[config.mk]
export PLATFORM = ihp-sg13g2
export DESIGN_NAME = kbd_input_port
export DESIGN_NICKNAME = d
export VERILOG_FILES = /design/src/rtl/lnl_soc_pkg.sv /design/src/rtl/kbd_fifo.sv /design/src/rtl/kbd_input_port.sv
export SDC_FILE = /design/constraint.sdc
export NUM_CORES = 1
export LEC_CHECK = 0
export ABC_CLOCK_PERIOD_IN_PS = 1400
export BUFFER_PORTS_ARGS = -buffer_cell sg13g2_buf_4
export CAP_MARGIN = 20
export CELL_PAD_IN_SITES_DETAIL_PLACEMENT = 0
export CELL_PAD_IN_SITES_GLOBAL_PLACEMENT = 1
export CORE_UTILIZATION = 49
export CTS_CLUSTER_SIZE = 5
export DETAILED_ROUTE_END_ITERATION = 12
export PLACE_DENSITY = 0.85
export SLEW_MARGIN = 40
export SYNTH_ARGS = -nofsm -noshare
export SYNTH_HDL_FRONTEND = slang
export SYNTH_SLANG_ARGS = --single-unit
[constraint.sdc]
create_clock -name clk -period 1.4 [get_ports clk]
set_input_delay 0.28 -clock clk [delete_from_list [all_inputs] [get_ports clk]]
set_output_delay 0.28 -clock clk [all_outputs]
set_load 0.01 [all_outputs]
[src/rtl/lnl_soc_pkg.sv]
// Shared types and defaults for the LnL SoC keyboard input path.
// The keyboard debounce option is selected with the KBD_DEBOUNCE_EN macro
// (see kbd_input_port.sv); nothing in this package depends on it.
package lnl_soc_pkg;

    // Width of one key code as delivered on the ui_in pins.
    localparam int KBD_W = 8;

    typedef logic [KBD_W-1:0] kbd_code_t;

    // Default FIFO depth (entries) and strobe debounce length (cycles).
    localparam int KBD_DEPTH = 4;
    localparam int KBD_DBNC  = 16;

    // Occupancy counter width for a FIFO of the given depth (0..depth inclusive).
    function automatic int kbd_level_w(input int depth);
        return $clog2(depth) + 1;
    endfunction

endpackage

[src/rtl/kbd_fifo.sv]
// Small synchronous FIFO holding key codes between the keyboard strobe
// logic and cpu0's INPR register. Head entry is visible combinationally.
//
// Handshake: push and pop are single-cycle requests with no ready/valid
// back-pressure. A pop is honoured only when the FIFO holds data (it is
// silently ignored when empty). A push is honoured when there is room or
// when a pop frees a slot on the same edge; otherwise the key is discarded
// and drop pulses for that cycle so the caller can record the overflow.
module kbd_fifo
    import lnl_soc_pkg::*;
#(
    parameter int DEPTH = KBD_DEPTH
) (
    input  logic                     clk,
    input  logic                     rst,
    input  logic                     push,
    input  kbd_code_t                push_data,
    input  logic                     pop,
    output kbd_code_t                head,
    output logic                     not_empty,
    output logic [$clog2(DEPTH):0]   level,
    output logic                     drop
);

    localparam int PTR_W = $clog2(DEPTH);
    localparam int LVL_W = kbd_level_w(DEPTH);

    kbd_code_t             mem [DEPTH];
    logic [PTR_W-1:0]      wr_ptr;
    logic [PTR_W-1:0]      rd_ptr;
    logic [LVL_W-1:0]      level_q;
    logic [LVL_W-1:0]      level_nxt;
    logic                  not_empty_q;
    logic                  full;
    logic                  do_push;
    logic                  do_pop;

    // Decide which requests actually take effect this cycle.
    always_comb begin
        full    = (level_q == LVL_W'(DEPTH));
        do_pop  = pop & not_empty_q;
        do_push = push & (~full | do_pop);
        drop    = push & full & ~do_pop;
    end

    // Next occupancy: a simultaneous push and pop leaves it unchanged.
    always_comb begin
        level_nxt = level_q;
        case ({do_push, do_pop})
            2'b10:   level_nxt = level_q + LVL_W'(1);
            2'b01:   level_nxt = level_q - LVL_W'(1);
            default: level_nxt = level_q;
        endcase
    end

    // Storage, pointers and occupancy; pointers wrap naturally (DEPTH is a power of two).
    always_ff @(posedge clk) begin
        if (rst) begin
            wr_ptr      <= '0;
            rd_ptr      <= '0;
            level_q     <= '0;
            not_empty_q <= 1'b0;
            for (int i = 0; i < DEPTH; i++) begin
                mem[i] <= '0;
            end
        end else begin
            if (do_push) begin
                mem[wr_ptr] <= push_data;
                wr_ptr      <= wr_ptr + PTR_W'(1);
            end
            if (do_pop) begin
                rd_ptr <= rd_ptr + PTR_W'(1);
            end
            level_q     <= level_nxt;
            not_empty_q <= (level_nxt != '0);
        end
    end

    // Head entry is forced to zero while the FIFO is empty.
    always_comb begin
        head = not_empty_q ? mem[rd_ptr] : '0;
    end

    assign not_empty = not_empty_q;
    assign level     = level_q;

endmodule

[src/rtl/kbd_input_port.sv]
// Keyboard input stage feeding cpu0's INPR/FGI path.
// Synchronises the asynchronous key strobe, detects its rising edge,
// captures the key code into kbd_fifo and exposes the head as INPR with
// FGI = "FIFO not empty". Each INP (fgi_clr pulse) consumes one entry.
//
// Build option KBD_DEBOUNCE_EN: when defined, the synchronised strobe is
// filtered so it must hold a new level for DBNC_CYCLES consecutive cycles
// before it is accepted; push latency grows by DBNC_CYCLES edges.
module kbd_input_port
    import lnl_soc_pkg::*;
#(
    parameter int DEPTH       = KBD_DEPTH,
    parameter int DBNC_CYCLES = KBD_DBNC
) (
    input  logic                    clk,
    input  logic                    rst,
    input  kbd_code_t               kbd_data,
    input  logic                    kbd_stb,
    input  logic                    fgi_clr,
    input  logic                    ovf_clr,
    output kbd_code_t               inpr,
    output logic                    fgi,
    output logic                    ovf,
    output logic [$clog2(DEPTH):0]  level
);

    // Reject configurations the FIFO pointer arithmetic cannot support.
    if (DEPTH < 2 || DEPTH > 16 || (DEPTH & (DEPTH - 1)) != 0 || DBNC_CYCLES < 1) begin : g_bad_params
        $error("kbd_input_port: DEPTH must be a power of two in 2..16 and DBNC_CYCLES >= 1");
    end

    logic stb_s1;
    logic stb_s2;
    logic stb_f;
    logic stb_d;
    logic push;
    logic pop;
    logic drop;
    logic fifo_ne;

    // Two-flop synchroniser for the asynchronous strobe pin.
    always_ff @(posedge clk) begin
        if (rst) begin
            stb_s1 <= 1'b0;
            stb_s2 <= 1'b0;
        end else begin
            stb_s1 <= kbd_stb;
            stb_s2 <= stb_s1;
        end
    end

`ifdef KBD_DEBOUNCE_EN
    localparam int CNT_W = $clog2(DBNC_CYCLES + 1);

    logic [CNT_W-1:0] dbnc_cnt;

    // Accept a new strobe level only after it has persisted DBNC_CYCLES cycles;
    // any return to the filtered level restarts the count.
    always_ff @(posedge clk) begin
        if (rst) begin
            dbnc_cnt <= '0;
            stb_f    <= 1'b0;
        end else if (stb_s2 != stb_f) begin
            if (dbnc_cnt == CNT_W'(DBNC_CYCLES - 1)) begin
                stb_f    <= stb_s2;
                dbnc_cnt <= '0;
            end else begin
                dbnc_cnt <= dbnc_cnt + CNT_W'(1);
            end
        end else begin
            dbnc_cnt <= '0;
        end
    end
`else
    assign stb_f = stb_s2;
`endif

    // Delayed copy of the (filtered) strobe for rising-edge detection.
    always_ff @(posedge clk) begin
        if (rst) begin
            stb_d <= 1'b0;
        end else begin
            stb_d <= stb_f;
        end
    end

    assign push = stb_f & ~stb_d;
    assign pop  = fgi_clr & fgi_fifo_ne();

    // Small helper keeps the pop qualification readable next to push.
    function automatic logic fgi_fifo_ne();
        return fifo_ne;
    endfunction

    kbd_fifo #(
        .DEPTH(DEPTH)
    ) u_fifo (
        .clk       (clk),
        .rst       (rst),
        .push      (push),
        .push_data (kbd_data),
        .pop       (pop),
        .head      (inpr),
        .not_empty (fifo_ne),
        .level     (level),
        .drop      (drop)
    );

    assign fgi = fifo_ne;

    // Sticky overflow flag; a drop in the same cycle as a clear keeps it set.
    always_ff @(posedge clk) begin
        if (rst) begin
            ovf <= 1'b0;
        end else if (drop) begin
            ovf <= 1'b1;
        end else if (ovf_clr) begin
            ovf <= 1'b0;
        end
    end

endmodule

==> results of run 1 <==
-- timing repair --
action | in CTS | in global routing
gates resized for setup | 0 | 1
setup buffers | 0 | 1
endpoints found under the setup margin | 0 | 12
-- power by group through the flow --
stage	clock network, uW	registers (uW)	logic (uW)
floorplan	0	1870	189
global placement	0	1860	262
detailed placement	0	1860	262
CTS	535	1840	263
global route	579	1840	287
finish	521	1840	264
-- worst register-to-register path, delay by kind of cell, from the launching register on --
family	cells	stage delay, ps
buffers and inverters	2	340
muxes	1	200
and+or+nand+nor	3	340
DFF	1	230
-- layout make-up --
type                       count  area (sq um)  area share (%)
sequential                    46          2250            44.0
timing repair buffer          48           550            10.7
tie                           46           334            6.52
multi-input combinational    137          1820            35.6
clock inverter                 2          10.9           0.212
clock buffer                   9           131            2.55
inverter                       4          21.8           0.425
-- logic make-up after synthesis --
logic type                Yosys count
and+or+nand+nor                    82
DFF                                46
muxes                              42
buffers and inverters              17
AOI/OAI and AO/OA                  10
xor gates and xnor gates            3
other                               1
-- cell usage after synthesis --
| cell | instances |
|---|---|
| nor2b_1 | 45 |
| and2_1 | 9 |
| buf_16 | 1 |
| nand2_2 | 1 |
| nor2_1 | 11 |
| or4_1 | 1 |
| nor4_1 | 1 |
| inv_1 | 4 |
| a221oi_1 | 1 |
| dfrbpq_1 | 46 |
| xnor2_1 | 1 |
| or3_1 | 1 |
| nand2_1 | 1 |
| o21ai_1 | 3 |
| mux2_1 | 34 |
| and3_2 | 1 |
| xor2_1 | 2 |
| nor4_2 | 1 |
| nor3_1 | 2 |
| and2_2 | 1 |
| mux4_1 | 8 |
| nand2b_1 | 1 |
| buf_1 | 12 |
| a22oi_1 | 2 |
| nand3_1 | 3 |
| a21oi_1 | 4 |
| nand4_1 | 3 |
| tiehi | 1 |
-- flip-flops by register name, summed over array words and instances, names as in the netlist, named ones only --
signal,count
stb_d,1
ovf,1
u_fifo.rd_ptr,2
u_fifo.level,3
u_fifo.not_empty,1
u_fifo.wr_ptr,2
u_fifo.mem,32
stb_s1,1
stb_f,1
-- per-layer routing --
metal,share of wire [%],vias up
Metal3,41,8
Metal1,-,872
Metal4,0.62,0
Metal2,58,624
Metal5,0,-
-- per-stage QoR --
stage                     instance area (sq um)  hold slack [ps]  total power (uW)  instances
final                                      5120              200              2620        292
after global routing                       5120              178              2710        292
after CTS                                  5100              191              2640        291
after detailed placement                   4960              253              2120        280
after global placement                     4960              250              2120        280
after floorplan                            4570              246              2060        246
-- placed cells by master (no fill, tap or decap) --
| cell | count |
|---|---|
| mux2_1 | 34 |
| buf_1 | 18 |
| a21oi_1 | 4 |
| nand2_2 | 1 |
| nand3_1 | 3 |
| o21ai_1 | 3 |
| a221oi_1 | 1 |
| xor2_1 | 2 |
| buf_4 | 36 |
| or3_1 | 1 |
| mux4_1 | 8 |
| nand2_1 | 1 |
| or4_1 | 1 |
| nor2b_1 | 45 |
| nor4_1 | 1 |
| nor3_1 | 2 |
| nor4_2 | 1 |
| and3_2 | 1 |
| xnor2_1 | 1 |
| buf_2 | 3 |
| and2_1 | 9 |
| a22oi_1 | 2 |
| dfrbpq_1 | 46 |
| tiehi | 46 |
| and2_2 | 1 |
| nand2b_1 | 1 |
| nor2_1 | 11 |
| inv_1 | 6 |
| nand4_1 | 3 |
-- how the worst max path moves through the flow --
stage                        to  slack (ps)  depth (start not counted)
6_report                inpr[5]         120                          4
3_5_place_dp   u_fifo.mem[3][2]         -50                          5
2_1_floorplan  u_fifo.mem[0][0]         140                          5
3_3_place_gp   u_fifo.mem[3][3]         -10                          5
5_1_grt                 inpr[5]          70                          4
4_1_cts                 inpr[7]          40                          4
==> results.md, run 1 <==
* Status: finished clean
* Clk sink count at 46
* Clock transition at path regs at 50 ps
* Register-to-Register Setup Slack at between 150 and 200 ps
* Setup Skew at 3.69 ps
* Synth Instances at 201
* Total of max-cap violations at 0
* Max-fanout violation count at 0
* Metal3 wire length at 2680 um
* Layout area overhead at 20.9%
* Combinational Power Share at about a tenth
* Routed len/inst at 22.2 um
* First-pass GRT wire length at between 10000 and 15000 um
* PD cells at 512 nW/um^2
* Detailed-routing iteration count for the pre-antenna-repair pass at 4
* Antenna-violating nets left at 0
* Worst Hold Endpoint: stb_s1
* Worst Setup Path Type: flop to output port
* NetSw at slightly above 400 uW
* Net Sw Frac at 15.9%
* Number of global-route vias before repair at 1671
* Max stage delay on crit path at between 200 and 300 ps
* Setup total negative slack at 0 ps
* Final setup vio count at 0
* RSZ-0062 raised after global routing: false
* Synth unique cells at 28
* Die X at 128 um
* DRT Wirelength at 6480 um
* Fin crit share at 91.7%
* Pre-CTS setup slack at -49.0 ps
* Final Util at 61.0%
* Setup ws final at 116 ps
* Worst hold path type: primary input to flop
* Wl on Metal2 at 3770 um
* GR peak layer: Metal2
* Final GP Congestion at 0.466
* Worst Path Required at 1120 ps
* Crit Reg-Reg Endpoint: u_fifo.mem[0][5]
* Initial antenna violation count at 0
* Top delay family on crit path: multiplexers
* HP Start: kbd_stb
* Compound-Gate Fraction of Synth Area at 2.35%
* Clock Path Buffers at 2
* CTS Hold Bufs at 0
* Metal4 routed WL at 40 um
* Worst R2R Start: u_fifo.not_empty
* Largest net degree at the start of global routing at 9
* Worst slew margin at 88.7%
* DPL Wire Length at roughly 4800 um
* Mean Syn Cell Area at 21.1 sq um
* Fin. Hold Viols at 0
* # DRC at 0
* CP max FO at 8
* Register area share after synthesis at around 53%
* R2R cell count at 6
* Seq pwr share at 70.1%
* Fmax at 779 MHz
* Die area at 16400 sq um
* Synth warn at 1
* Input/output buffers at 25
* Crit-path most repeated cell: buf_4
* Via/cell ratio at 5.15
* Xor/xnor share of the synthesized area at 1.03%
* Clock power frac at 19.9%
* Final min period at 1280 ps
* CP max-delay cell: mux4_1
* Buffers & Inverters on Critical Path at 2
* Global routing usage on Metal4 at 0%
* Internal power at 2210 uW
* Hold Crit Depth at 2
* Total GRT Usage at a little under 6%
* Root buf cell: buf_4
* Element type at the critical path start: flop
* VDD IR max at 3.96 mV
* Final nets at slightly above 300
* Worst skew pair latency at 230 ps
* Top cell type's share of synthesized area at about 53%
* Area contributors post-synth: dfrbpq_1, mux2_1, nor2b_1, mux4_1, buf_1
* TritonCTS clock tree: done
* GR Overflow Total at 0
* Synthesized flop and latch total at 46
* Starting Density at ~50%
* Final slew viol count at 0
* Diodes inserted at 0
* Worst Max-Slew Pin Slew at around 280 ps
* Row count at 24
* Metal2 Usage GRT at 15.4%
* Metal3 Resource Use GR at 8.87%
* Number of well taps at 0
* Leading area contributor after synthesis: dfrbpq_1
* Die height at 128 um
* Via count at 1504
* Critical-path cell list: buf_4, mux4_1, and2_1, buf_4
* Mux share of post-synthesis cell area at 21.7%
* Crit path DAT at 1000 ps
* 1st-iter DRT viols at 60
* H-tree depth at 3
* Ratio of cells with drive above 1 in the final layout at 14.7%
* I/O pin cnt at 26
* Core area at 8400 sq um
* # fillers at 454
* Crit end category: output port
* CTS Buf Count at 9
* Main combinational cell family by area after synthesis: multiplexers
* Leakage power at ~0.23 uW
* Post-Syn Area at 4240 sq um
* Simple-gate area share of the yosys netlist at 17.9%
Power figures use the tool's default switching activity.
==> inputs of run 2 (changes only) <==
Settings changed: ABC_AREA from default to 1, CORE_UTILIZATION 49 to 46, PLACE_DENSITY 0.85 to 0.84.
==> run 2 against run 1 <==
  * Sequential share of layout area up 0.90 points
  * Design area down 1.8%
  * Synthesized cell count up 35%
  * Non-clock buffer count down 6
  * Wire length up 12%
  * Core utilization down 2.3 points
  * Clock skew down 0.51 ps
  * Critical endpoint is now inpr[7]
  * Largest power group unchanged
  * Highest routed layer unchanged
==> results.md, run 2 <==
* Status: finished clean
* Worst hold path type: primary input to flop
* Worst slew margin at 91.3%
* NetSw at 588 uW
* Max stage delay on crit path at 220 ps
* Final instance area at around 5000 sq um
* Number of well taps at 0
* Worst skew pair latency at 230 ps
* Most frequent cells in the layout: nand2_1, tiehi, dfrbpq_1
* Setup Skew at 3.18 ps
* Area contributors post-synth: dfrbpq_1, nand2_1, o21ai_1, nand3_1, a21oi_1
* Crit path DAT at slightly above 1000 ps
* Worst Max-Slew Pin Slew at 217 ps
* Max FFs per register at 32
* RSZ-0062 raised after global routing: false
* Clk sink count at 46
* Final min period at 1310 ps
* Seq pwr share at 65.9%
* Synth Instances at 271
* Hold Crit Depth at 2
* Total of max-cap violations at 0
* Clock Path Buffers at 2
* Element type at the critical path start: flop
* Post-Syn Area at 4180 sq um
* Antenna-violating nets left at 0
* Crit end category: output port
* Fmax at 766 MHz
* Post-CTS setup buffers at 0
* Total GRT Usage at 6.32%
* Initial antenna violation count at 0
* H-tree depth at 3
* CP max FO at 6
* Top cell type's share of synthesized area at 54.0%
* Synth warn at 1
* Mean Syn Cell Area at 15.4 sq um
* Leading cell types by count after synthesis: nand2_1, dfrbpq_1, o21ai_1
* Number of global-route vias before repair at between 1500 and 2000
* Worst Path Required at 1120 ps
* Final setup vio count at 0
* Core area at 8580 sq um
* Max-fanout violation count at 0
* DRT Wirelength at 7240 um
* GR Overflow Total at 0
* Die area at 17000 sq um
* Clock transition at path regs at 40 ps
* Via count at 1832
* Starting Density at 48.7%
* CTS Buf Count at 9
* Leading area contributor after synthesis: dfrbpq_1
* Row count at 24
* Register area share after synthesis at a little over half
* Final nets at 370
* I/O pin cnt at 26
* Combinational Power Share at 16.5%
* Critical-path cell list: buf_1, o21ai_1, a21o_1, a21oi_1, buf_4
* Prevailing post-synth register cell: dfrbpq_1
* Root buf cell: buf_4
* Largest Register: u_fifo.mem
* Commonest non-fill, non-tap cell in the layout: nand2_1
* Synth unique cells at 24
* Worst Setup Path Type: flop to output port
* Placement Cell Area at 4870 sq um
* # DRC at 0
* Worst Hold Margin at 199 ps
* Final slew viol count at 0
* Synthesized flop and latch total at 46
* DPL Wire Length at about 5700 um
* Fin crit share at 93.2%
* Cell with the most instances after synthesis: nand2_1
* Setup total negative slack at 0 ps
* Input/output buffers at 25
* Register-to-Register Setup Slack at ~220 ps
* TritonCTS clock tree: done
* Layout area overhead at 20.4%
* Buffers & Inverters on Critical Path at 2
* Detailed-routing iteration count for the pre-antenna-repair pass at 4
* Diodes inserted at 0
* Leakage power at 0.247 uW
* Via/cell ratio at 5.13
* Internal power at 2340 uW
* VDD IR max at 9.94 mV
* R2R cell count at 9
* Worst path depth at 5
* CTS Hold Bufs at 0
* Ratio of cells with drive above 1 in the final layout at 18.2%
* Final GP Congestion at roughly 0.47
* CP max-delay cell: dfrbpq_2
* Die X at 130 um
* Fin. Hold Viols at 0
* Net Sw Frac at around a fifth
* Routed len/inst at 20.3 um
* Die height at 130 um
* Largest net degree at the start of global routing at 9
* First-pass GRT wire length at approximately 12000 um
* Clock power frac at between 10% and 20%
* Final Power at 2930 uW
* Non-filler cells, final at 357
* PD cells at 582 nW/um^2
* 1st-iter DRT viols at 95
* Top delay family on crit path: compound AO/OA/AOI/OAI gates
* Cells after DPL at 346
## run 2: repair_timing
item,in CTS,in global routing
pin swaps,0,0
gates resized for setup,2,5
endpoints found under the setup margin,4,8
## run 2: metrics by stage
step           utilization [%]  setup WS [ps]
6_report                  58.6           94.6
5_1_grt                   58.6           31.9
4_1_cts                   58.5           21.9
3_5_place_dp              56.8            103
3_3_place_gp              56.8            155
2_1_floorplan                -            410
## run 2: area by class of cell
class | count | area [sq um]
fillers | 464 | 3550
repair buffers | 42 | 504
clock buffers | 9 | 131
clock inverters | 2 | 10.9
multi-input cells | 181 | 1600
tie cells | 46 | 334
inverters | 31 | 191
flip-flops and latches | 46 | 2260
## run 2: final timing paths
kind	from	endpoint
min	kbd_stb	stb_s1
min reg2reg	stb_s1	stb_f
max	flop	inpr[7]
max reg2reg	u_fifo.not_empty	u_fifo.mem[2][0]
## run 2: cells by family after synthesis
group	count (synthesis)	synth area share [%]
simple gates	120	24.4
compound gates	61	13.9
flops	46	54.0
buf+inv	43	7.52
other cells	1	0.174
## run 2: per-layer routing
layer | GRT usage (%) | wire length (um) | vias up
Metal4 | 0 | 112 | 0
Metal2 | 15.5 | 3770 | 775
Metal1 | - | - | 1037
Metal5 | 0 | 0 | -
Metal3 | 10.4 | 3350 | 20
## run 2: power by group through the flow
stage	clock [uW]	sequential (uW)	combinational, uW
after global routing	590	1940	538
after floorplan	0	1940	277
final	515	1930	482
after CTS	540	1930	481
after detailed placement	0	1950	476
after global placement	0	1950	471
==> inputs of run 3 (changes only) <==
==> constraint.sdc (replaced) <==
create_clock -name clk -period 1.4 [get_ports clk]
set_input_delay 0.14 -clock clk [delete_from_list [all_inputs] [get_ports clk]]
set_output_delay 0.14 -clock clk [all_outputs]
set_load 0.01 [all_outputs]
==> run 3 against run 2 <==
  * Maximum frequency rose by 2.7%
  * Worst setup slack gained 34 ps
  * Worst hold slack got worse by 140 ps
  * Clock-buffer cell count stayed put
  * Die area unchanged
  * Wire length fell by 0.88%
==> results.md, run 3 (synthesis results as in run 2) <==
* CTS Hold Bufs at 0
* Clock transition at path regs at 40 ps
* Core area at 8580 sq um
* Worst skew pair latency at 230 ps
* PD cells at 585 nW/um^2
* Hold Crit Depth at 2
* Clock power frac at 18.0%
* NetSw at 597 uW
* Leakage power at between 0.2 and 0.25 uW
* Internal power at 2330 uW
* Worst hold path type: primary input to flop
* Via count at 1806
* Non-filler cells, final at around 360
* DPL Wire Length at 5710 um
* Die height at 130 um
* Seq pwr share at 66.0%
* Crit end category: output port
* Fin crit share at 90.8%
* Final Util at 58.3%
* Via/cell ratio at 5.07
* Initial antenna violation count at 0
* Most frequent cells in the layout: nand2_1, dfrbpq_1, tiehi
* Root buf cell: buf_4
* Largest Register: u_fifo.mem
* Worst path depth at 5
* Final slew viol count at 0
* Worst Setup Path Type: flop to output port
* Worst Path Required at 1260 ps
* Max stage delay on crit path at around 280 ps
* TritonCTS clock tree: done
* Top delay family on crit path: buffers and inverters
* Setup Skew at 6.05 ps
* Row count at 24
* Layout area overhead at 19.7%
* Total GRT Usage at 6.11%
* Status: finished clean
* Critical-path cell list: buf_1, buf_1, o21ai_1, a21oi_1, buf_4
* Crit path DAT at between 1000 and 1500 ps
* Starting Density at 48.7%
* Antenna-violating nets left at 0
* Max FFs per register at 32
* Die X at 130 um
* Commonest non-fill, non-tap cell in the layout: nand2_1
* Ratio of cells with drive above 1 in the final layout at 15.7%
* Input/output buffers at 25
* Worst Max-Slew Pin Slew at 224 ps
* Routed len/inst at 20.1 um
* Detailed-routing iteration count for the pre-antenna-repair pass at 4
* Largest net degree at the start of global routing at 9
* # DRC at 0
* H-tree depth at 3
* Fmax at 787 MHz
* Element type at the critical path start: flop
* First-pass GRT wire length at roughly 12000 um
* Final Power at 2930 uW
* Buffers & Inverters on Critical Path at 3
* Fin. Hold Viols at 0
* # fillers at 496
* R2R cell count at 8
* Setup total negative slack at 0 ps
* Crit-path most repeated cell: buf_1
* Final GP Congestion at 0.459
* Final setup vio count at 0
* Worst slew margin at 91.1%
* Placement Cell Area at a little under 5000 sq um
* Number of global-route vias before repair at 1971
* Clk sink count at 46
* Total of max-cap violations at 0
* Combinational Power Share at 16.0%
* Number of well taps at 0
* Net Sw Frac at 20.4%
* CTS Buf Count at 9
* CP max FO at 8
* Post-CTS setup buffers at 0
* Final instance area at 5000 sq um
* Final min period at around 1300 ps
* VDD IR max at a little under 5 mV
* CP max-delay cell: dfrbpq_1
* DRT Wirelength at just over 7000 um
* Die area at 17000 sq um
* Cells after DPL at between 300 and 400
* GR Overflow Total at 0
* Gates resized, CTS repair at 0
* Max-fanout violation count at 0
* Diodes inserted at 0
* Final nets at between 300 and 400
* Clock Path Buffers at 2
* I/O pin cnt at 26
* RSZ-0062 raised after global routing: false
* 1st-iter DRT viols at 79
## run 3: cell count changes in the layout (fill, tap and decap cells not counted), sizes merged
cell and delta:
buf -1
## run 3: path summary, 6_finish.rpt
check             startpoint               end  slack [ps]
max                     flop           inpr[6]         130
min                  kbd_stb            stb_s1          60
max reg2reg  u_fifo.level[0]  u_fifo.mem[2][7]         230
min reg2reg           stb_s1             stb_f         270
## run 3: per-layer routing
metal / global-route usage, % / wire length (um)
Metal5: 0 / 0
Metal4: 0 / 34
Metal3: 10.4 / 3400
Metal2: 14.5 / 3740
## run 3: power by group through the flow
stage                     registers, uW  clock network [uW]  logic, uW
after floorplan                    1940                   0        277
after global routing               1940                 592        528
after CTS                          1930                 546        474
after global placement             1950                   0        468
final                              1930                 526        468
after detailed placement           1960                   0        472
## run 3: cell type report
cell class | count | area [sq um] | share of cell area [%]
tie | 46 | 334 | 6.68
sequential | 46 | 2250 | 45.1
clock inverter | 2 | 10.9 | 0.218
timing repair buffer | 41 | 479 | 9.58
clock buffer | 9 | 131 | 2.61
multi-input combinational | 181 | 1600 | 32.0
inverter | 31 | 191 | 3.81
## run 3: metrics by stage
step,hold WS (ps),setup WS [ps]
floorplan,230,473
global placement,248,287
detailed placement,261,235
CTS,53.4,108
global route,42.8,19.6
finish,61.7,129
